`config.mk`:
```
export PLATFORM = ihp-sg13g2
export DESIGN_NAME = bster_traffic_gen
export DESIGN_NICKNAME = d
export VERILOG_FILES = /design/src/rtl/bster_gen_pkg.sv /design/src/rtl/bster_lfsr.sv /design/src/rtl/bster_traffic_gen.sv
export SDC_FILE = /design/constraint.sdc
export NUM_CORES = 1
export LEC_CHECK = 0
export ABC_AREA = 1
export BUFFER_PORTS_ARGS = -buffer_cell sg13g2_buf_4
export CAP_MARGIN = 20
export CORE_MARGIN = 20
export CORE_UTILIZATION = 48
export DETAILED_ROUTE_END_ITERATION = 12
export PLACE_DENSITY = 0.79
export SLEW_MARGIN = 20
export SYNTH_ARGS = -nofsm -noshare
export SYNTH_HDL_FRONTEND = slang
export SYNTH_HIERARCHICAL = 1
export SYNTH_SLANG_ARGS = --single-unit
```
`constraint.sdc`:
```
create_clock -name aclk -period 2.1 [get_ports aclk]
set_input_delay 0.21 -clock aclk [delete_from_list [all_inputs] [get_ports aclk]]
set_output_delay 0.21 -clock aclk [all_outputs]
set_load 0.05 [all_outputs]
```
`src/rtl/bster_gen_pkg.sv`:
```
// rtl/bster_gen_pkg.sv - shared types, field layout and LFSR polynomial for the bster traffic generator
package bster_gen_pkg;

    typedef enum logic [2:0] {
        ST_IDLE     = 3'd0,
        ST_INSERT   = 3'd1,
        ST_SEARCH   = 3'd2,
        ST_WAIT_CPL = 3'd3,
        ST_DONE     = 3'd4
    } state_t;

    typedef enum logic [1:0] {
        MODE_INTERLEAVED = 2'd0,
        MODE_BATCH       = 2'd1,
        MODE_MISS        = 2'd2,
        MODE_RSVD        = 2'd3
    } mode_t;

    // Opcodes understood by the bster engine
    localparam logic [3:0] INSERT_TOKEN = 4'h1;
    localparam logic [3:0] SEARCH_TOKEN = 4'h2;

    // Command word layout: payload at bit 0, token above it, opcode above the token
    localparam int PAYLOAD_LSB  = 0;
    localparam int OPCODE_WIDTH = 4;

    function automatic int token_lsb(int payload_width);
        return payload_width;
    endfunction

    function automatic int opcode_lsb(int payload_width, int token_width);
        return payload_width + token_width;
    endfunction

    // Right-shift Galois form of x^32 + x^22 + x^2 + x + 1
    localparam logic [31:0] LFSR_POLY = 32'h8020_0003;

    function automatic logic [31:0] lfsr_next(logic [31:0] s);
        return s[0] ? ((s >> 1) ^ LFSR_POLY) : (s >> 1);
    endfunction

endpackage

```
`src/rtl/bster_lfsr.sv`:
```
// rtl/bster_lfsr.sv - 32-bit Galois LFSR payload source with load and step controls
module bster_lfsr
    import bster_gen_pkg::*;
(
    input  logic        aclk,
    input  logic        aresetn,
    input  logic        load,
    input  logic        step,
    input  logic [31:0] seed,
    output logic [31:0] state
);

    // Load wins over step; an all-zero seed would lock up the register, so it becomes 1
    always_ff @(posedge aclk or negedge aresetn) begin
        if (!aresetn) begin
            state <= '0;
        end else if (load) begin
            state <= (seed == 32'd0) ? 32'd1 : seed;
        end else if (step) begin
            state <= lfsr_next(state);
        end
    end

endmodule

```
`src/rtl/bster_traffic_gen.sv`:
```
// rtl/bster_traffic_gen.sv - insert/search command generator with completion checking
module bster_traffic_gen
    import bster_gen_pkg::*;
#(
    parameter int TOKEN_WIDTH   = 8,
    parameter int PAYLOAD_WIDTH = 32,
    parameter int AXI4S_WIDTH   = 128,
    parameter int CNT_WIDTH     = 16,
    parameter int TIMEOUT       = 1024
) (
    input  logic                     aclk,
    input  logic                     aresetn,
    input  logic                     start,
    input  logic [1:0]               mode,
    input  logic [TOKEN_WIDTH-1:0]   base_token,
    input  logic [TOKEN_WIDTH-1:0]   count,
    input  logic [31:0]              seed,
    output logic                     busy,
    output logic                     done,
    output logic                     pass,
    output logic [CNT_WIDTH-1:0]     err_cnt,
    output logic [CNT_WIDTH-1:0]     cpl_cnt,
    output logic                     cmd_tvalid,
    input  logic                     cmd_tready,
    output logic [AXI4S_WIDTH-1:0]   cmd_tdata,
    input  logic                     cpl_tvalid,
    output logic                     cpl_tready,
    input  logic [AXI4S_WIDTH-1:0]   cpl_tdata
);

    localparam int TOK_LSB = token_lsb(PAYLOAD_WIDTH);
    localparam int OP_LSB  = opcode_lsb(PAYLOAD_WIDTH, TOKEN_WIDTH);
    localparam int TMO_W   = $clog2(TIMEOUT + 1);

    state_t                   state_q, state_d;
    mode_t                    mode_q;
    logic [TOKEN_WIDTH-1:0]   base_q, count_q, idx_q, cur_token;
    logic [31:0]              seed_q, lfsr_seed, lfsr_state;
    logic [PAYLOAD_WIDTH-1:0] exp_q, lfsr_payload;
    logic [TMO_W-1:0]         tmo_q;
    logic                     pass_q;
    logic                     cmd_fire, cpl_fire, last_idx, tmo_hit, wait_end, check_bad;
    logic                     lfsr_load, lfsr_step;
    logic                     unused_cpl_bits;

    assign cmd_fire     = cmd_tvalid && cmd_tready;
    assign cpl_fire     = cpl_tvalid && cpl_tready;
    assign last_idx     = (idx_q == count_q - TOKEN_WIDTH'(1));
    assign cur_token    = base_q + idx_q;
    assign lfsr_payload = PAYLOAD_WIDTH'(lfsr_state);
    assign tmo_hit      = (state_q == ST_WAIT_CPL) && !cpl_fire && (tmo_q == TMO_W'(TIMEOUT - 1));
    assign wait_end     = (state_q == ST_WAIT_CPL) && (cpl_fire || tmo_hit);
    assign check_bad    = (mode_q == MODE_MISS)
                        ? !cpl_tdata[AXI4S_WIDTH-1]
                        : (cpl_tdata[AXI4S_WIDTH-1] || (cpl_tdata[PAYLOAD_WIDTH-1:0] != exp_q));
    assign unused_cpl_bits = ^cpl_tdata[AXI4S_WIDTH-2:PAYLOAD_WIDTH];

    // Seed from the port on start, from the latched copy when BATCH rewinds for its search pass
    assign lfsr_load = ((state_q == ST_IDLE) && start)
                     || ((state_q == ST_INSERT) && cmd_fire && (mode_q == MODE_BATCH) && last_idx);
    assign lfsr_seed = (state_q == ST_IDLE) ? seed : seed_q;
    assign lfsr_step = cmd_fire && ((state_q == ST_INSERT)
                     || ((state_q == ST_SEARCH) && (mode_q == MODE_BATCH)));

    bster_lfsr u_lfsr (
        .aclk    (aclk),
        .aresetn (aresetn),
        .load    (lfsr_load),
        .step    (lfsr_step),
        .seed    (lfsr_seed),
        .state   (lfsr_state)
    );

    // State register
    always_ff @(posedge aclk or negedge aresetn) begin
        if (!aresetn) state_q <= ST_IDLE;
        else          state_q <= state_d;
    end

    // Next-state sequencing for the three run modes
    always_comb begin
        state_d = state_q;
        case (state_q)
            ST_IDLE: if (start) state_d = ((count == '0) || (mode == 2'd3)) ? ST_DONE : ST_INSERT;
            ST_INSERT: if (cmd_fire) begin
                if (mode_q == MODE_INTERLEAVED) state_d = ST_SEARCH;
                else if (last_idx)              state_d = ST_SEARCH;
            end
            ST_SEARCH: if (cmd_fire) state_d = ST_WAIT_CPL;
            ST_WAIT_CPL: if (wait_end) begin
                if (mode_q == MODE_INTERLEAVED) state_d = last_idx ? ST_DONE : ST_INSERT;
                else if (mode_q == MODE_BATCH)  state_d = last_idx ? ST_DONE : ST_SEARCH;
                else                            state_d = ST_DONE;
            end
            ST_DONE: state_d = ST_IDLE;
            default: state_d = ST_IDLE;
        endcase
    end

    // Run parameters, token index, expected payload, timeout and status counters
    always_ff @(posedge aclk or negedge aresetn) begin
        if (!aresetn) begin
            mode_q  <= MODE_INTERLEAVED;
            base_q  <= '0;
            count_q <= '0;
            seed_q  <= '0;
            idx_q   <= '0;
            exp_q   <= '0;
            tmo_q   <= '0;
            err_cnt <= '0;
            cpl_cnt <= '0;
            pass_q  <= 1'b0;
        end else begin
            case (state_q)
                ST_IDLE: if (start) begin
                    mode_q  <= mode_t'(mode);
                    base_q  <= base_token;
                    count_q <= count;
                    seed_q  <= seed;
                    idx_q   <= '0;
                    err_cnt <= (mode == 2'd3) ? CNT_WIDTH'(1) : '0;
                    cpl_cnt <= '0;
                end
                ST_INSERT: if (cmd_fire) begin
                    exp_q <= lfsr_payload;
                    if (mode_q != MODE_INTERLEAVED)
                        idx_q <= ((mode_q == MODE_BATCH) && last_idx) ? '0 : idx_q + TOKEN_WIDTH'(1);
                end
                ST_SEARCH: if (cmd_fire) begin
                    tmo_q <= '0;
                    if (mode_q == MODE_BATCH) exp_q <= lfsr_payload;
                end
                ST_WAIT_CPL: begin
                    if (wait_end) idx_q <= idx_q + TOKEN_WIDTH'(1);
                    else          tmo_q <= tmo_q + TMO_W'(1);
                    if (cpl_fire && !(&cpl_cnt)) cpl_cnt <= cpl_cnt + CNT_WIDTH'(1);
                    if (((cpl_fire && check_bad) || tmo_hit) && !(&err_cnt))
                        err_cnt <= err_cnt + CNT_WIDTH'(1);
                end
                ST_DONE: pass_q <= (err_cnt == '0);
                default: ;
            endcase
        end
    end

    // Stream handshakes, command word and status outputs decoded from the state
    always_comb begin
        cmd_tvalid = 1'b0;
        cmd_tdata  = '0;
        cpl_tready = (state_q == ST_WAIT_CPL);
        busy       = (state_q != ST_IDLE);
        done       = (state_q == ST_DONE);
        pass       = pass_q;
        case (state_q)
            ST_INSERT: begin
                cmd_tvalid = 1'b1;
                cmd_tdata[PAYLOAD_LSB +: PAYLOAD_WIDTH] = lfsr_payload;
                cmd_tdata[TOK_LSB +: TOKEN_WIDTH]       = cur_token;
                cmd_tdata[OP_LSB +: OPCODE_WIDTH]       = INSERT_TOKEN;
            end
            ST_SEARCH: begin
                cmd_tvalid = 1'b1;
                cmd_tdata[TOK_LSB +: TOKEN_WIDTH]       = cur_token;
                cmd_tdata[OP_LSB +: OPCODE_WIDTH]       = SEARCH_TOKEN;
            end
            ST_DONE: pass = (err_cnt == '0);
            default: ;
        endcase
    end

endmodule

```
`ihp-sg13g2_excerpts/config.mk`:
```
# Some lines of ihp-sg13g2/config.mk
# The design's config.mk overrides what is set with ?=.
export DONT_USE_CELLS += \
sg13g2_lgcp_1 \
sg13g2_sighold \
sg13g2_slgcp_1 \
sg13g2_dfrbp_2
export CORE_MARGIN ?= 17.5
export PLACE_DENSITY ?= 0.65
export MIN_ROUTING_LAYER    ?= Metal2
export MAX_ROUTING_LAYER    ?= Metal5
```
`ihp-sg13g2_excerpts/tech.lef`:
```
# Some lines of ihp-sg13g2/lef/sg13g2_tech.lef
LAYER Metal1
  TYPE ROUTING ;
  DIRECTION HORIZONTAL ;
  PITCH 0.42 ;
  WIDTH 0.16 ;
END Metal1
LAYER Metal2
  TYPE ROUTING ;
  DIRECTION VERTICAL ;
  PITCH 0.48 ;
  WIDTH 0.20 ;
END Metal2
LAYER Metal3
  TYPE ROUTING ;
  DIRECTION HORIZONTAL ;
  PITCH 0.42 ;
  WIDTH 0.20 ;
END Metal3
LAYER Metal4
  TYPE ROUTING ;
  DIRECTION VERTICAL ;
  PITCH 0.48 ;
  WIDTH 0.20 ;
END Metal4
LAYER Metal5
  TYPE ROUTING ;
  DIRECTION HORIZONTAL ;
  PITCH 0.42 ;
  WIDTH 0.20 ;
END Metal5
# Some lines of ihp-sg13g2/lef/sg13g2_stdcell.lef
SITE CoreSite
  CLASS CORE ;
  SIZE 0.48 BY 3.78 ;
END CoreSite
```
`ihp-sg13g2_excerpts/setRC.tcl`:
```
# Some lines of ihp-sg13g2/setRC.tcl
# kohm/um and pF/um, for estimates until the routed wires are extracted.
set_layer_rc -layer Metal2 -resistance 2.53519E-03 -capacitance 1.69121E-04
set_layer_rc -layer Metal3 -resistance 1.54329E-03 -capacitance 1.82832E-04
set_layer_rc -layer Metal4 -resistance 6.31424E-04 -capacitance 1.66454E-04
set_layer_rc -layer Metal5 -resistance 6.84051E-04 -capacitance 8.57431E-05
set_wire_rc -signal -resistance 2.07259E-03 -capacitance 1.73072E-04
set_wire_rc -clock -resistance 2.48603E-03 -capacitance 1.44812E-04
```
`ihp-sg13g2_excerpts/cells.lib`:
```
/* Parts of the Liberty data used for synthesis and timing (excerpt, values as in the source).
   Cells: for some kinds of gate, the type with the most instances after synthesis of the first run.
   Some cells of the worst setup path after layout of the first run are included. Some of that
   path's arcs have their delay table, in full. Further tables are examples, with their first few
   index points only. Other cells, attributes and tables are omitted. */
/* ihp-sg13g2/lib/sg13g2_stdcell_typ_1p20V_25C.lib */
library (sg13g2_stdcell_typ_1p20V_25C) {
  delay_model : table_lookup;
  capacitive_load_unit (1,pf);
  leakage_power_unit : "1pW";
  time_unit : "1ns";
  voltage_unit : "1V";
  input_threshold_pct_fall : 50;
  input_threshold_pct_rise : 50;
  nom_temperature : 25;
  nom_voltage : 1.2;
  output_threshold_pct_fall : 50;
  output_threshold_pct_rise : 50;
  slew_lower_threshold_pct_fall : 20;
  slew_lower_threshold_pct_rise : 20;
  slew_upper_threshold_pct_fall : 80;
  slew_upper_threshold_pct_rise : 80;
  operating_conditions (sg13g2_stdcell_typ_1p20V_25C) {
    process : 1;
    temperature : 25;
    voltage : 1.2;
  }
  lu_table_template (TIMING_DELAY_7x7ds1) {
    variable_1 : input_net_transition;
    variable_2 : total_output_net_capacitance;
  }
  power_lut_template (passive_POWER_7x1ds1) {
    variable_1 : input_transition_time;
  }
  cell (sg13g2_buf_8) {
    area : 23.5872;
    pin (X) {
      direction : "output";
      function : "A";
      timing () {
        related_pin : "A";
        timing_sense : positive_unate;
        timing_type : combinational;
        cell_rise (TIMING_DELAY_7x7ds1) {
          index_1 ("0.0186, 0.0966, 0.174, 0.3294, 0.6408, 1.263, 2.5074");
          index_2 ("0.001, 0.1872, 0.312, 0.5184, 0.864, 1.44, 2.4");
          values ( \
            "0.0558704, 0.128711, 0.172578, 0.244419, 0.365035, 0.565099, 0.898737", \
            "0.0936785, 0.167695, 0.211413, 0.283443, 0.403843, 0.604508, 0.938082", \
            "0.118276, 0.194256, 0.23788, 0.309986, 0.430223, 0.630608, 0.964049", \
            "0.153844, 0.234287, 0.277558, 0.348997, 0.468887, 0.668695, 1.00243", \
            "0.202884, 0.292883, 0.335451, 0.406911, 0.526009, 0.725633, 1.05896", \
            "0.269509, 0.377137, 0.419155, 0.489546, 0.608051, 0.806617, 1.13888", \
            "0.359444, 0.487487, 0.536873, 0.606497, 0.725066, 0.923544, 1.25452" \
          );
        }
      }
    }
    pin (A) {
      direction : "input";
      capacitance : 0.00856578;
      rise_capacitance : 0.00870885;
      fall_capacitance : 0.00842272;
    }
  }
  cell (sg13g2_dfrbpq_1) {
    area : 48.9888;
    cell_leakage_power : 510.516;
    pin (Q) {
      direction : "output";
      function : "IQ";
    }
    pin (CLK) {
      direction : "input";
      capacitance : 0.00276968;
      rise_capacitance : 0.00296935;
      fall_capacitance : 0.00253673;
      internal_power () {
        rise_power (passive_POWER_7x1ds1) {
          index_1 ("0.0186, 0.0966, 0.174");
          values ( \
            "0.0110468, 0.0106605, 0.0106869" \
          );
        }
      }
    }
    pin (D) {
      direction : "input";
      capacitance : 0.00141962;
      rise_capacitance : 0.00140953;
      fall_capacitance : 0.00142972;
    }
    pin (RESET_B) {
      direction : "input";
      capacitance : 0.00508666;
      rise_capacitance : 0.00509659;
      fall_capacitance : 0.00507838;
    }
    ff (IQ,IQN) {
      clear : "RESET_B'";
      clocked_on : "CLK";
      next_state : "D";
    }
  }
  cell (sg13g2_inv_1) {
    area : 5.4432;
    cell_leakage_power : 63.0032;
    pin (Y) {
      direction : "output";
      function : "!(A)";
    }
    pin (A) {
      direction : "input";
      capacitance : 0.00286745;
      rise_capacitance : 0.0029192;
      fall_capacitance : 0.00281571;
    }
  }
  cell (sg13g2_inv_4) {
    area : 10.8864;
    pin (Y) {
      direction : "output";
      function : "!(A)";
      timing () {
        related_pin : "A";
        timing_sense : negative_unate;
        timing_type : combinational;
        cell_fall (TIMING_DELAY_7x7ds1) {
          index_1 ("0.0186, 0.0966, 0.174, 0.3294, 0.6408, 1.263, 2.5074");
          index_2 ("0.001, 0.0936, 0.156, 0.2592, 0.432, 0.72, 1.2");
          values ( \
            "0.0162646, 0.0721143, 0.106943, 0.164463, 0.260761, 0.421334, 0.688736", \
            "0.0319803, 0.117677, 0.155566, 0.214491, 0.310953, 0.471342, 0.73874", \
            "0.0399339, 0.151627, 0.196367, 0.260684, 0.359729, 0.520436, 0.787565", \
            "0.0498548, 0.202455, 0.260076, 0.338028, 0.4494, 0.616963, 0.884761", \
            "0.0632911, 0.277363, 0.355427, 0.458509, 0.59727, 0.791468, 1.07765", \
            "0.0809626, 0.381209, 0.492814, 0.63427, 0.822692, 1.06998, 1.41155", \
            "0.10351, 0.516585, 0.67809, 0.883321, 1.14304, 1.48649, 1.93155" \
          );
        }
      }
    }
    pin (A) {
      direction : "input";
      capacitance : 0.0112211;
      rise_capacitance : 0.0114223;
      fall_capacitance : 0.0110198;
    }
  }
  cell (sg13g2_nand2_1) {
    area : 7.2576;
    cell_leakage_power : 81.2456;
    pin (Y) {
      direction : "output";
      function : "!(A*B)";
    }
    pin (A) {
      direction : "input";
      capacitance : 0.00288593;
      rise_capacitance : 0.00292764;
      fall_capacitance : 0.00284422;
    }
    pin (B) {
      direction : "input";
      capacitance : 0.00297812;
      rise_capacitance : 0.00309603;
      fall_capacitance : 0.0028602;
    }
  }
  cell (sg13g2_nand3_1) {
    area : 9.072;
    pin (Y) {
      direction : "output";
      function : "!(A*B*C)";
      timing () {
        related_pin : "B";
        timing_sense : negative_unate;
        timing_type : combinational;
        cell_fall (TIMING_DELAY_7x7ds1) {
          index_1 ("0.0186, 0.0966, 0.174, 0.3294, 0.6408, 1.263, 2.5074");
          index_2 ("0.001, 0.0234, 0.039, 0.0648, 0.108, 0.18, 0.3");
          values ( \
            "0.0533148, 0.188643, 0.281644, 0.435409, 0.692412, 1.12095, 1.83511", \
            "0.0793009, 0.223065, 0.316535, 0.470481, 0.727995, 1.15692, 1.87092", \
            "0.0964369, 0.254611, 0.349713, 0.504202, 0.761771, 1.19054, 1.9057", \
            "0.119542, 0.308527, 0.411013, 0.569884, 0.82877, 1.25777, 1.97299", \
            "0.151558, 0.395689, 0.514605, 0.689952, 0.960926, 1.39386, 2.10871", \
            "0.19783, 0.52577, 0.675432, 0.886294, 1.19177, 1.65365, 2.38264", \
            "0.268195, 0.709684, 0.911292, 1.18024, 1.55747, 2.09096, 2.88425" \
          );
        }
      }
    }
    pin (A) {
      direction : "input";
      capacitance : 0.00287977;
      rise_capacitance : 0.00291574;
      fall_capacitance : 0.0028438;
    }
    pin (B) {
      direction : "input";
      capacitance : 0.00300949;
      rise_capacitance : 0.00311491;
      fall_capacitance : 0.00290407;
    }
    pin (C) {
      direction : "input";
      capacitance : 0.00297917;
      rise_capacitance : 0.00310025;
      fall_capacitance : 0.00285809;
    }
  }
}
```
After elaboration in Yosys (flattened, before gate mapping)
Index checks and enable logic that the tools add are counted.
{"block": "word_totals", "out_inout_bits": 165, "wordCells": 128, "register_bits": 169}
{"block": "op_classes", "eq_ne": 20, "reduce_logical": 47, "n_bitwise": 1, "mux": 42, "addsub": 6}
{"cell": "32-bit 2-to-1 mux", "count": 9}
{"cell": "16-bit 2-to-1 mux", "count": 4}
{"cell": "16-bit one-hot mux with 2 select lines", "count": 2}
{"cell": "32-bit one-hot mux with 2 select lines", "count": 1}
{"cell": "8-bit 2-to-1 mux", "count": 5}
{"cell": "3-bit 2-to-1 mux", "count": 11}
{"cell": "16-bit by 1-bit adder with 16-bit output (second input constant)", "count": 2}
{"cell": "32-bit zero test", "count": 1}
{"cell": "32-bit != test", "count": 1}
{"cell": "16-bit AND reduction", "count": 2}
{"cell": "8-bit one-hot mux with 3 select lines", "count": 1}
{"cell": "11-bit 2-to-1 mux", "count": 2}
{"cell": "11-bit one-hot mux with 2 select lines", "count": 1}
{"cell": "10-bit one-hot mux with 2 select lines", "count": 1}
{"cell": "16-bit zero test", "count": 1}
{"cell": "1-bit logical AND", "count": 15}
{"cell": "3-bit one-hot mux with 4 select lines", "count": 1}
{"cell": "11-bit by 1-bit adder with 11-bit output (second input constant)", "count": 1}
{"cell": "11-bit by 10-bit == test with 1-bit output (second input constant)", "count": 1}
{"cell": "2-bit != test (second input constant)", "count": 5}
{"cell": "5-bit AND reduction", "count": 2}
{"cell": "2-bit nonzero test", "count": 5}
{"cell": "3-bit AND reduction", "count": 3}
{"cell": "8-bit by 1-bit adder with 8-bit output (second input constant)", "count": 1}
{"cell": "other kinds (21)", "count": 38}

Logic depth before layout (Yosys ltp)
Gate-level depths: netlist of the first run.
{"block": "logic_depth", "ltp_word": 9, "depth_mapped": 22}

Cells and area by module
The synthesis of the first run kept the hierarchy.
{"module": "bster_traffic_gen", "instances": 1, "cells_each": 1066, "seq_area_each_um2": 6711.5, "area_per_inst_um2": 14658.3}
{"module": "bster_lfsr", "instances": 1, "cells_each": 223, "seq_area_each_um2": 1567.6, "area_per_inst_um2": 3109.8}

Least setup slack after synthesis of the first run
No wires, ideal clock.
{"block": "synth_path", "path_type": "flip-flop to flip-flop", "start": "register state_q[0]", "end": "register u_lfsr.state[20]", "path_slack_ps": -62, "path_stages_with_launch": 17, "required_ps": 1975, "arrival_time_ps": 2037, "period_less_slack_ps": 2162, "setup_time_ps": 125, "cell_sequence": "dfrbpq_1 > inv_1 > nor3_1 > inv_1 > nor2_1 > nand3b_1 > nor2b_1 > buf_2 > inv_4 > nor2_1 > buf_8 > inv_4 > nand2_2 > inv_4 > buf_4 > nand2_1 > nand3_1"}
{"block": "synth_between", "elab_chain_len": 9, "word_cells_on_any_way": 19, "cone_classes": "2 x eq/ne; 4 x mux; 13 x reduce/logical"}
{"element": "start: declaration", "line": "bster_traffic_gen.sv:35", "rtl": "state_t state_q, state_d;"}
{"element": "start signal: assignment", "line": "bster_traffic_gen.sv:77", "rtl": "else state_q <= state_d;"}
{"element": "3-bit by 1-bit == test with 1-bit output or 3-bit by 2-bit == test with 1-bit output (tied branches)", "line": "bster_traffic_gen.sv:60, bster_traffic_gen.sv:154"}
{"element": "2-bit OR reduction (no source line)"}
{"element": "1-bit 2-to-1 mux", "line": "bster_traffic_gen.sv:154", "rtl": "case (state_q)"}
{"element": "1-bit logical AND", "line": "bster_traffic_gen.sv:46", "rtl": "assign cmd_fire = cmd_tvalid && cmd_tready;"}
{"element": "1-bit logical AND (3 in series)", "line": "bster_traffic_gen.sv:60", "rtl": "|| ((state_q == ST_INSERT) && cmd_fire && (mode_q == MODE_BATCH) && last_idx);"}
{"element": "1-bit logical OR (*)", "line": "bster_traffic_gen.sv:60"}
{"element": "via lfsr_load", "line": "bster_traffic_gen.sv:43", "rtl": "logic lfsr_load, lfsr_step;"}
{"element": "32-bit 2-to-1 mux or 2-bit nonzero test (tied branches)"}
{"element": "end signal: assignment", "line": "bster_lfsr.sv:18", "rtl": "state <= (seed == 32'd0) ? 32'd1 : seed;"}
{"element": "end signal: assignment", "line": "bster_lfsr.sv:20", "rtl": "state <= lfsr_next(state);"}
{"element": "end: declaration", "line": "bster_lfsr.sv:10", "rtl": "output logic [31:0] state"}
Mark *: on every way through the listed nets, which the timed path passes. The rest lies on a longest branch.
A chain may end at the register's enable or synchronous reset.

Cells and area after synthesis of the first run, for the excerpt's cell types
{"lib_cell": "nand2_1", "count": 291, "total_area_um2": 2112.0}
{"lib_cell": "dfrbpq_1", "count": 169, "total_area_um2": 8279.1}
{"lib_cell": "inv_1", "count": 145, "total_area_um2": 789.3}
{"lib_cell": "nand3_1", "count": 90, "total_area_um2": 816.5}
{"lib_cell": "buf_8", "count": 8, "total_area_um2": 188.7}
{"lib_cell": "inv_4", "count": 3, "total_area_um2": 32.7}
{"lib_cell": "other types (24)", "count": 583, "total_area_um2": 5549.9}
{"lib_cell": "total", "count": 1289, "total_area_um2": 17768.1}

Worst setup path after layout of the first run, arc by arc
With extracted wires. A load is pins plus wire; the timer also models wire resistance, so a delay can differ from the table's value at that load.
{"block": "layout_launch", "path_type": "flip-flop to flip-flop", "launch_clock_arrival_ns": 0.3588}
{"lib_cell": "dfrbpq_1", "arc": "CLK -> Q", "edge_in_out": "rise -> rise", "wire_delay_in_ns": 0.0000, "in_slew_ns": 0.0249, "load_pF": 0.0118, "arc_delay_ns": 0.1908, "out_arrival_ns": 0.5496}
{"lib_cell": "nand3_1", "arc": "B -> Y", "edge_in_out": "rise -> fall", "wire_delay_in_ns": 0.0001, "in_slew_ns": 0.0570, "load_pF": 0.0112, "arc_delay_ns": 0.1296, "out_arrival_ns": 0.6794}
{"lib_cell": "nor2_2", "arc": "B -> Y", "edge_in_out": "fall -> rise", "wire_delay_in_ns": 0.0002, "in_slew_ns": 0.1149, "load_pF": 0.0108, "arc_delay_ns": 0.0916, "out_arrival_ns": 0.7712}
{"lib_cell": "nand2_2", "arc": "A -> Y", "edge_in_out": "rise -> fall", "wire_delay_in_ns": 0.0001, "in_slew_ns": 0.0748, "load_pF": 0.0107, "arc_delay_ns": 0.0672, "out_arrival_ns": 0.8384}
{"lib_cell": "nor2_2", "arc": "B -> Y", "edge_in_out": "fall -> rise", "wire_delay_in_ns": 0.0001, "in_slew_ns": 0.0512, "load_pF": 0.0121, "arc_delay_ns": 0.0762, "out_arrival_ns": 0.9148}
{"lib_cell": "nand2_1", "arc": "A -> Y", "edge_in_out": "rise -> fall", "wire_delay_in_ns": 0.0001, "in_slew_ns": 0.0698, "load_pF": 0.0073, "arc_delay_ns": 0.0750, "out_arrival_ns": 0.9898}
{"lib_cell": "nor2_1", "arc": "B -> Y", "edge_in_out": "fall -> rise", "wire_delay_in_ns": 0.0001, "in_slew_ns": 0.0595, "load_pF": 0.0070, "arc_delay_ns": 0.0845, "out_arrival_ns": 1.0743}
{"lib_cell": "nand2_1", "arc": "A -> Y", "edge_in_out": "rise -> fall", "wire_delay_in_ns": 0.0000, "in_slew_ns": 0.0792, "load_pF": 0.0102, "arc_delay_ns": 0.0923, "out_arrival_ns": 1.1666}
{"lib_cell": "nor2_2", "arc": "B -> Y", "edge_in_out": "fall -> rise", "wire_delay_in_ns": 0.0001, "in_slew_ns": 0.0761, "load_pF": 0.0088, "arc_delay_ns": 0.0735, "out_arrival_ns": 1.2402}
{"lib_cell": "nand3_1", "arc": "B -> Y", "edge_in_out": "rise -> fall", "wire_delay_in_ns": 0.0000, "in_slew_ns": 0.0614, "load_pF": 0.0087, "arc_delay_ns": 0.1158, "out_arrival_ns": 1.3560}
{"lib_cell": "nand3_1", "arc": "A -> Y", "edge_in_out": "fall -> rise", "wire_delay_in_ns": 0.0001, "in_slew_ns": 0.1006, "load_pF": 0.0133, "arc_delay_ns": 0.0960, "out_arrival_ns": 1.4522}
{"lib_cell": "nand2_2", "arc": "A -> Y", "edge_in_out": "rise -> fall", "wire_delay_in_ns": 0.0002, "in_slew_ns": 0.0826, "load_pF": 0.0173, "arc_delay_ns": 0.0865, "out_arrival_ns": 1.5389}
{"lib_cell": "nor2b_2", "arc": "A -> Y", "edge_in_out": "fall -> rise", "wire_delay_in_ns": 0.0003, "in_slew_ns": 0.0703, "load_pF": 0.0174, "arc_delay_ns": 0.0965, "out_arrival_ns": 1.6356}
{"lib_cell": "inv_4", "arc": "A -> Y", "edge_in_out": "rise -> fall", "wire_delay_in_ns": 0.0002, "in_slew_ns": 0.0929, "load_pF": 0.0100, "arc_delay_ns": 0.0394, "out_arrival_ns": 1.6752}
{"lib_cell": "nor2_2", "arc": "B -> Y", "edge_in_out": "fall -> rise", "wire_delay_in_ns": 0.0001, "in_slew_ns": 0.0258, "load_pF": 0.0119, "arc_delay_ns": 0.0666, "out_arrival_ns": 1.7419}
{"lib_cell": "buf_8", "arc": "A -> X", "edge_in_out": "rise -> rise", "wire_delay_in_ns": 0.0002, "in_slew_ns": 0.0684, "load_pF": 0.0433, "arc_delay_ns": 0.0962, "out_arrival_ns": 1.8384}
{"lib_cell": "inv_4", "arc": "A -> Y", "edge_in_out": "rise -> fall", "wire_delay_in_ns": 0.0013, "in_slew_ns": 0.0357, "load_pF": 0.0141, "arc_delay_ns": 0.0285, "out_arrival_ns": 1.8681}
{"lib_cell": "nand2_2", "arc": "A -> Y", "edge_in_out": "fall -> rise", "wire_delay_in_ns": 0.0001, "in_slew_ns": 0.0192, "load_pF": 0.0261, "arc_delay_ns": 0.0570, "out_arrival_ns": 1.9252}
{"lib_cell": "inv_4", "arc": "A -> Y", "edge_in_out": "rise -> fall", "wire_delay_in_ns": 0.0001, "in_slew_ns": 0.0754, "load_pF": 0.0521, "arc_delay_ns": 0.0701, "out_arrival_ns": 1.9954}
{"lib_cell": "buf_2", "arc": "A -> X", "edge_in_out": "fall -> fall", "wire_delay_in_ns": 0.0005, "in_slew_ns": 0.0566, "load_pF": 0.0273, "arc_delay_ns": 0.1142, "out_arrival_ns": 2.1100}
{"lib_cell": "nand2_1", "arc": "A -> Y", "edge_in_out": "fall -> rise", "wire_delay_in_ns": 0.0004, "in_slew_ns": 0.0542, "load_pF": 0.0041, "arc_delay_ns": 0.0426, "out_arrival_ns": 2.1530}
{"lib_cell": "nand3_1", "arc": "A -> Y", "edge_in_out": "rise -> fall", "wire_delay_in_ns": 0.0000, "in_slew_ns": 0.0422, "load_pF": 0.0041, "arc_delay_ns": 0.0710, "out_arrival_ns": 2.2239}
{"block": "layout_path_end", "arrival_time_ns": 2.2240, "required_ns": 2.3406, "path_slack_ns": 0.1166}

==> results of run 1 <==
## layer usage
metal | GRT usage | vias up | part of all wire | routed length (um)
Metal1 | - | 4678 | - | -
Metal2 | 0.239 | 3975 | 0.54 | 21300
Metal3 | 0.148 | 198 | 0.42 | 16700
Metal4 | 0.00331 | 0 | 0.032 | 1240
Metal5 | 0 | - | 0 | 0
## state kept, by name (all words and copies together), names as in the netlist
register,cells
mode_q,2
tmo_q,11
state_q,3
count_q,8
pass_q,1
cpl_cnt,16
err_cnt,16
exp_q,32
idx_q,8
seed_q,32
u_lfsr/state,32
base_q,8
## cell usage in the layout (no fill, tap or decap), types with 9 or more instances in the layout
| master | netlist | routed |
|---|---|---|
| tielo | 1 | 86 |
| buf_2 | 4 | 13 |
| a22oi_1 | 9 | 9 |
| nand2b_1 | 21 | 21 |
| nand2_2 | 6 | 14 |
| nand4_1 | 23 | 23 |
| dlygate4sd3_1 | 0 | 9 |
| buf_16 | 0 | 16 |
| nand3_1 | 90 | 90 |
| inv_1 | 145 | 154 |
| xnor2_1 | 24 | 24 |
| nor2b_1 | 47 | 46 |
| xor2_1 | 19 | 19 |
| nor4_1 | 11 | 11 |
| nand2_1 | 291 | 283 |
| buf_8 | 8 | 37 |
| dfrbpq_1 | 169 | 165 |
| nor2_1 | 95 | 90 |
| a21oi_1 | 58 | 57 |
| buf_4 | 3 | 170 |
| o21ai_1 | 78 | 78 |
| mux2_1 | 28 | 28 |
| buf_1 | 127 | 108 |
## worst min-delay path by stage
stage                   from    endpoint  slack (ps)  cells past startpoint
6_report            seed[30]  seed_q[30]          30                      3
5_1_grt        base_token[7]   base_q[7]           2                      2
4_1_cts             count[4]  count_q[4]         0.6                      3
3_5_place_dp       tmo_q[10]   tmo_q[10]         280                      2
3_3_place_gp       tmo_q[10]   tmo_q[10]         270                      2
2_1_floorplan      tmo_q[10]   tmo_q[10]         250                      2
## cell usage after synthesis, drive strengths merged
master / instances
xnor2: 24
nor2: 98
nor4: 11
nand4: 23
nand2: 297
a221oi: 2
a21o: 2
nand3b: 4
nor3: 14
o21ai: 78
mux2: 28
nor2b: 47
a21oi: 58
tielo: 1
xor2: 19
and2: 3
nand3: 90
buf: 142
a22oi: 9
dfrbpq: 169
nand2b: 21
inv: 149
## worst max-delay path, cell delays in order (launching register included)
cell	delay [ps]
dfrbpq_1	190
nand3_1	130
nor2_2	90
nand2_2	70
nor2_2	80
nand2_1	70
nor2_1	80
nand2_1	90
nor2_2	70
nand3_1	120
nand3_1	100
nand2_2	90
nor2b_2	100
inv_4	40
nor2_2	70
buf_8	100
inv_4	30
nand2_2	60
inv_4	70
buf_2	110
nand2_1	40
nand3_1	70
## metrics by stage
stage	util	power, W
2_1_floorplan	-	0.0102
3_3_place_gp	0.567	0.0116
3_5_place_dp	0.567	0.0117
4_1_cts	0.614	0.0151
5_1_grt	0.618	0.0160
6_report	0.618	0.0152
## cell families after synthesis
| logic type | Yosys count |
|---|---|
| simple gates | 608 |
| buf+inv | 291 |
| flops | 169 |
| compound gates | 149 |
| xor+xnor | 43 |
| mux | 28 |
| other cells | 1 |
## layout make-up
cell class,count,share of cell area
clock buffer,49,0.0671
tie,86,0.0278
timing repair buffer,304,0.161
clock inverter,9,0.00218
multi-input combinational,828,0.336
sequential,169,0.369
inverter,149,0.0370
## power breakdown
group	total [W]	switching [W]	internal (W)
registers	0.00657	0.000597	0.00597
clock network	0.00333	0.00106	0.00227
logic	0.00530	0.00320	0.00210
total	0.0152	0.00486	0.0103
## timing repair
action / in CTS / in global routing
gates cloned: 0 / 0
setup buffers: 0 / 6
hold endpoints to repair: 7 / 2
pin swaps: 0 / 4
setup endpoints to repair: 28 / 41
hold buffers: 7 / 2
gates resized for setup: 2 / 27
==> results.cfg, run 1 <==
[outcome]
status = finished, violations left
violations = max-fanout violations

[timing]
final-max-slew-violation-count = 0
tightestPinTransition_ps = 336
worst_slack_ps = 117
hold_viol_final = 0
clock_skew_ps = 10.0
clock.fmax_ghz = 0.504
fin_hold_ws_ps = 30.6
period_needed_ps = 1980
setup_viol = 0
finalSetupTns_ps = 0
max_slew_margin = 0.866
drv_fanout = 1
fin_crit_sh = 0.944

[placed_design]
placed_cell_area_um2 = 20600
gp_congestion = 0.568
post-dp-hpwl_mm = 31.9
io_buffers = 166
pre_cts_slack_ps = -60.9
dp.cells = 1521

[setup_path]
crit_end = u_lfsr/state[27]
cp.required_ps = 2340
worstPathArrival_ps = 2220
r2r_end = u_lfsr/state[27]
cp_max_fo = 8
start_kind = flop
crit_path_start = tmo_q[0]
end_kind = flop
rrSetupSlack_ps = 120
crit-reg2reg-launch = tmo_q[0]
worst-setup-path-type = flop to flop
r2r_cells = 21

[global_route]
grt_pass1_vias = 8839
antenna_found_initial = 0
grt_max_degree = 17
track_usage = 0.0951
grt-ovfl-total = 0
grt_pass1_wl_mm = 60.5

[floorplan]
core_region_area_um2 = 36300
taps = 0
chipHeight_um = 232
die-area_um2 = 54000
initial_core_util = 0.490
pin_count = 348
rows = 50
die_w_um = 232

[clocking]
cts_tree = done
cts_root_buffer = buf_8
clk_pin_slew_ps = 30
clockBufferDepth = 3
htreeDepth = 5
clk_latency_ps = 370
cts_sinks = 169
cts_buffers = 49

[logic_synthesis]
syn_area_um2 = 17800
synth_warnings = 4
syn_avg_cell_area_um2 = 13.8
ys_top_cells_by_area = dfrbpq_1 (47%), nand2_1 (12%), buf_1 (5.2%), nand3_1 (4.6%), inv_1 (4.4%)
ys_seq_elements = 169
synth_top_area_share = 0.466
ys_types = 30
syn_inst = 1289
synth-compound-area-share = 0.0780
synth-simple-area-share = 0.278
seq_area_frac_synth = 0.466
synth_xor_area_frac = 0.0351
synth_comb_area_leader = simple AND/OR/NAND/NOR gates
synth.area.mux_share = 0.0286
synth_largest_area_cell = dfrbpq_1

[cells_and_area]
multiInputGateArea_um2 = 7530
antenna_cells = 0
fill_cells = 1939
final_cell_count_no_fill = 1594
fin_nets = 1770
regArea_um2 = 8290
final_area_um2 = 22400
drive_gt1_frac = 0.172
syn_to_final_growth_pct = 26.2

[routing]
num_vias = 8851
ant_nets = 0
via_per_inst = 5.55
drtPass1Iterations = 4
wire_per_inst_um = 24.6
routed_wirelength_mm = 39.3
drtIter0Drc = 409
detail_route.drc_violations = 0

[pwr]
power.density_nw_per_um2 = 678
ir_drop_mv = 12.2
p_leak_nw = 1010

[hold_path]
min_path_type = input pin to flop

[flow_run]
cap_viol_max_count = 0
(Power assumes the default switching activity.)
==> run 2: changes to the inputs <==
--- a/config.mk
+++ b/config.mk
@@ -9,9 +9,9 @@
 export BUFFER_PORTS_ARGS = -buffer_cell sg13g2_buf_4
 export CAP_MARGIN = 20
 export CORE_MARGIN = 20
-export CORE_UTILIZATION = 48
+export CORE_UTILIZATION = 53
 export DETAILED_ROUTE_END_ITERATION = 12
-export PLACE_DENSITY = 0.79
+export PLACE_DENSITY = 0.83
 export SLEW_MARGIN = 20
 export SYNTH_ARGS = -nofsm -noshare
 export SYNTH_HDL_FRONTEND = slang
==> constraint.sdc (replaced) <==
create_clock -name aclk -period 2 [get_ports aclk]
set_input_delay 0.2 -clock aclk [delete_from_list [all_inputs] [get_ports aclk]]
set_output_delay 0.2 -clock aclk [all_outputs]
set_load 0.05 [all_outputs]
==> run 2 against run 1 <==
- the flow still finishes with violations (max-fanout violations)
- non-clock buffer count increased by 42
- clock power increased by 5%
- register-to-register slack got worse by 70 ps
- clock-buffer cell count unchanged
- cell area increased by 2.4%
- maximum frequency increased by 1.7%
- setup slack got worse by 66 ps
- power increased by 6.3%
- combinational power increased by 9.6%
- utilization increased by 8.9 points
- routed wire length increased by 5.6%
- largest power group unchanged
==> results.cfg, run 2 (same netlist as run 1, synthesis figures left out) <==
[setup_path]
cp_top_family = simple AND/OR/NAND/NOR gates
crit_end = u_lfsr/state[25]
cp.depth = 21
crit-reg2reg-launch = tmo_q[0]
rrSetupSlack_ps = 50
slowest_stage = dfrbpq_1
cp.required_ps = 2230
worst-setup-path-type = flop to flop
r2r_end = u_lfsr/state[25]
end_kind = flop
cp_slowest_stage_delay_ps = 190
r2r_cells = 21
crit_path_start = tmo_q[0]
worstPathArrival_ps = 2180
cp_max_fo = 8
crit_chain = nand3_1 > nor2_2 > nand2_2 > nor2_2 > nand2_2 > nor2_2 > nand2_2 > nor2_2 > nand3_1 > nand3_1 > nand2_2 > nor2b_2 > inv_4 > nor2_2 > buf_8 > inv_4 > nand2_2 > inv_4 > buf_4 > nand2_1 > nand3_1
critPathBufInv = 5
start_kind = flop

[cells_and_area]
antenna_cells = 0
final_cell_count_no_fill = 1636
drive_gt1_frac = 0.177
fin_nets = 1812
fin_util = 0.707
fill_cells = 1508
layout_commonest_cell = nand2_1
syn_to_final_growth_pct = 29.2
biggestRegsByFlops = exp_q: 32 flops, seed_q: 32 flops, u_lfsr/state: 32 flops
final_cell_mix = nand2_1 (272), buf_4 (169), dfrbpq_1 (164)

[clocking]
htreeDepth = 5
cts_sinks = 169
cts_tree = done
cts_root_buffer = buf_8
clk_latency_ps = 370
cts_buffers = 49
clockBufferDepth = 3
clk_pin_slew_ps = 30

[floorplan]
initial_core_util = 0.547
die_w_um = 223
chipHeight_um = 223
taps = 0
core_region_area_um2 = 32500
rows = 47
die-area_um2 = 49800
pin_count = 348

[global_route]
grt-ovfl-total = 0
track_usage = 0.107
grt_pass1_vias = 8949
antenna_found_initial = 0
grt_pass1_wl_mm = 61.5
grt_max_degree = 17

[routing]
drtIter0Drc = 567
wl_metal3_mm = 16.4
drtPass1Iterations = 4
detail_route.drc_violations = 0
drt-metal2-wl_mm = 22.2
via_per_inst = 5.62
num_vias = 9192
routed_wirelength_mm = 41.4
wire_per_inst_um = 25.3
ant_nets = 0
wl_metal4_mm = 2.78

[timing]
fin_crit_sh = 0.975
clock.fmax_ghz = 0.513
setup_viol = 0
tightestPinTransition_ps = 339
max_slew_margin = 0.865
hold_viol_final = 0
drv_fanout = 1
grt_setup_unrepaired = yes
worst_slack_ps = 50.3
final-max-slew-violation-count = 0
clock_skew_ps = 8.55
period_needed_ps = 1950
finalSetupTns_ps = 0

[placed_design]
dp.cells = 1519
io_buffers = 166
post-dp-hpwl_mm = 32.2
pre_cts_slack_ps = -91.3
gp_congestion = 0.564

[hold_path]
worstHoldStart = seed[2]
min_path_type = input pin to flop

[outcome]
violations = max-fanout violations
status = finished, violations left

[pwr]
power.density_nw_per_um2 = 704
p_leak_nw = 771
ir_drop_mv = 13.4

[flow_run]
cap_viol_max_count = 0
run 2: changes by cell type in the layout (fill, tap and decap cells not counted), sizes merged:
cell         before  now
buf             344  367
dlygate4sd3       9   28
run 2: timing repair:
action | 4_1_cts | 5_1_grt
cloned | 0 | 0
resized for setup | 9 | 31
pin swaps | 2 | 18
hold buffers | 26 | 2
setup buffers | 3 | 28
hold endpoints to repair | 26 | 2
endpoints found under the setup margin | 33 | 76
run 2: worst register-to-register path: stages (launching register included):
cell and delay (ps):
dfrbpq_1 190, nand3_1 110, nor2_2 100, nand2_2 60
nor2_2 80, nand2_2 60, nor2_2 90, nand2_2 80
nor2_2 70, nand3_1 110, nand3_1 100, nand2_2 80
nor2b_2 90, inv_4 40, nor2_2 60, buf_8 90
inv_4 30, nand2_2 40, inv_4 50, buf_4 100
nand2_1 50, nand3_1 90
run 2: metrics by stage:
step           power, W  hold slack (ps)  instance area [um^2]
3_5_place_dp     0.0123              278                 20600
3_3_place_gp     0.0121              268                 20600
2_1_floorplan    0.0107              255                 18400
4_1_cts          0.0160            0.458                 22600
5_1_grt          0.0170            0.319                 23000
6_report         0.0162             20.8                 23000
run 2: how the worst min path moves through the flow:
| stage | endpoint | depth (start not counted) | slack [ps] |
|---|---|---|---|
| detailed placement | tmo_q[10] | 2 | 280 |
| global route | base_q[6] | 2 | 0.3 |
| CTS | seed_q[2] | 3 | 0.5 |
| global placement | tmo_q[10] | 2 | 270 |
| floorplan | tmo_q[10] | 2 | 250 |
| finish | seed_q[2] | 3 | 20 |
run 2: where the power goes:
| group | total (W) | switching [W] | internal [W] |
|---|---|---|---|
| combinational | 0.00581 | 0.00349 | 0.00231 |
| clock | 0.00350 | 0.00111 | 0.00238 |
| sequential | 0.00686 | 0.000586 | 0.00627 |
run 2: metal layers:
layer | track usage | part of all wire | vias up
Metal1 | - | - | 4758
Metal2 | 0.280 | 0.54 | 4064
Metal3 | 0.155 | 0.40 | 363
Metal4 | 0.00970 | 0.067 | 7
Metal5 | 0 | 0.00051 | -
run 2: layout make-up:
cell class | instances | area [um^2] | share of cell area
timing repair buffer | 346 | 4080 | 0.178
clock inverter | 9 | 49.0 | 0.00213
clock buffer | 49 | 1500 | 0.0655
tie | 86 | 624 | 0.0272
inverter | 149 | 829 | 0.0361
sequential | 169 | 8290 | 0.361
multi-input combinational | 828 | 7590 | 0.330
==> run 3: changes to the inputs <==
--- a/config.mk
+++ b/config.mk
@@ -6,12 +6,12 @@
 export NUM_CORES = 1
 export LEC_CHECK = 0
 export ABC_AREA = 1
-export BUFFER_PORTS_ARGS = -buffer_cell sg13g2_buf_4
 export CAP_MARGIN = 20
 export CORE_MARGIN = 20
-export CORE_UTILIZATION = 53
+export CORE_UTILIZATION = 63
 export DETAILED_ROUTE_END_ITERATION = 12
-export PLACE_DENSITY = 0.83
+export DONT_BUFFER_PORTS = 1
+export PLACE_DENSITY = 0.82
 export SLEW_MARGIN = 20
 export SYNTH_ARGS = -nofsm -noshare
 export SYNTH_HDL_FRONTEND = slang
==> run 3 against run 2 <==
- the run ends with negative hold slack, max-fanout violations, negative setup slack unresolved
- critical path depth up 2
- global-route usage increased by 1.2 points
- utilization is 8.9 points higher
- clock skew barely moved
- register-to-register slack got worse by 80 ps
- clock-buffer cell count did not move
==> results.cfg, run 3 (same netlist as run 1, synthesis figures left out) <==
[cells_and_area]
regArea_um2 = 8290
drive_gt1_frac = 0.108
fill_cells = 1060
final_cell_count_no_fill = 1553
fin_nets = 1729
fin_util = 0.796
biggestRegsByFlops = exp_q: 32 flops, seed_q: 32 flops, u_lfsr/state: 32 flops
layout_commonest_cell = nand2_1
final_cell_mix = nand2_1 (258), dfrbpq_1 (162), buf_1 (162)
antenna_cells = 0
syn_to_final_growth_pct = 21.9
multiInputGateArea_um2 = 7630

[outcome]
violations = negative hold slack, max-fanout violations, negative setup slack
status = finished, violations left

[floorplan]
pin_count = 348
core_region_area_um2 = 27200
die_w_um = 208
die-area_um2 = 43200
chipHeight_um = 208
taps = 0
initial_core_util = 0.653
rows = 43

[timing]
clock.fmax_ghz = 0.492
worst_slack_ps = -32.1
fin_crit_sh = 1.02
finalSetupTns_ps = -32.1
fin_hold_ws_ps = -42.5
hold_viol_final = 28
tightestPinTransition_ps = 366
drv_fanout = 1
max_slew_margin = 0.854
clock_skew_ps = 8.20
grt_setup_unrepaired = yes
setup_viol = 1
final-max-slew-violation-count = 0
period_needed_ps = 2030

[clocking]
cts_sinks = 169
clockBufferDepth = 3
clk_latency_ps = 380
cts_tree = done
cts_root_buffer = buf_8
cts_buffers = 49
htreeDepth = 5
clk_pin_slew_ps = 30

[routing]
wire_per_inst_um = 26.2
detail_route.drc_violations = 0
via_per_inst = 5.82
drtPass1Iterations = 5
routed_wirelength_mm = 40.7
ant_nets = 0
num_vias = 9042
drtIter0Drc = 602

[placed_design]
dp.cells = 1384
gp_congestion = 0.570
io_buffers = 0
post-dp-hpwl_mm = 29.3

[flow_run]
cap_viol_max_count = 0

[global_route]
grt_pass1_vias = 8674
antenna_found_initial = 0
track_usage = 0.119
grt_max_degree = 170
grt_pass1_wl_mm = 59.3
grt-ovfl-total = 0

[setup_path]
cp_top_family = buffers and inverters
r2r_cells = 23
slowest_stage = dfrbpq_1
crit-reg2reg-launch = tmo_q[1]
worstPathArrival_ps = 2280
crit_chain = nand3_1 > buf_1 > buf_1 > buf_1 > buf_1 > buf_1 > buf_1 > buf_1 > buf_1 > buf_1 > buf_1 > buf_1 > buf_1 > buf_1 > buf_1 > buf_1 > buf_1 > buf_1 > buf_1 > buf_1 > buf_2 > nand2b_1 > a21oi_1
crit_top_cell = buf_1
critPathBufInv = 20
start_kind = flop
worst-setup-path-type = flop to flop
cp.required_ps = 2240
cp_slowest_stage_delay_ps = 180
rrSetupSlack_ps = -30
end_kind = flop
r2r_end = tmo_q[3]
cp_max_fo = 2

[pwr]
power.density_nw_per_um2 = 746
ir_drop_mv = 15.1
p_leak_nw = 521

[hold_path]
min_path_type = input pin to async pin
[run 3: cell types whose count changed in the layout (fill, tap and decap cells not counted), sizes merged]
cell,change
dlygate4sd3,+23
buf,-106
[run 3: stage by stage]
stage	cell area, um^2	power (W)	setup WS, ps
finish	21700	0.0162	-32.1
global route	21700	0.0169	-141
CTS	20900	0.0156	2.31
detailed placement	18500	0.0120	-90.7
global placement	18500	0.0118	44.1
floorplan	18400	0.0107	47.0
[run 3: timing repair]
action	in CTS	in global routing
setup endpoints to repair	42	81
gates resized for setup	15	65
hold buffers	50	1
hold endpoints to repair	50	3
setup buffers	3	59
pin swaps	2	21
[run 3: worst max-delay path by stage]
stage / startpoint / end / slack (ps) / cells after the start
floorplan: tmo_q[0] / u_lfsr/state[20] / 50 / 22
global placement: tmo_q[0] / u_lfsr/state[1] / 40 / 19
detailed placement: tmo_q[0] / u_lfsr/state[17] / -90 / 19
CTS: state_q[0] / cmd_tdata[5] / 2 / 9
global route: tmo_q[0] / tmo_q[3] / -140 / 23
finish: tmo_q[1] / tmo_q[3] / -30 / 23
[run 3: metal layers]
layer | share of wire | wire, um | GRT usage
Metal2 | 0.54 | 21800 | 0.306
Metal3 | 0.41 | 16800 | 0.180
Metal4 | 0.051 | 2070 | 0.00518
Metal5 | 0 | 0 | 0
[run 3: power by group]
group	switching, W	total, W	internal (W)
sequential	0.000599	0.00687	0.00628
clock	0.00113	0.00351	0.00239
combinational	0.00350	0.00577	0.00227
total	0.00523	0.0162	0.0109
[run 3: layout make-up]
class	count	share of cell area
tie cells	86	0.0288
flip-flops and latches	169	0.383
multi-input cells	828	0.352
repair buffers	263	0.126
inverters	149	0.0387
clock inverters	9	0.00226
clock buffers	49	0.0694
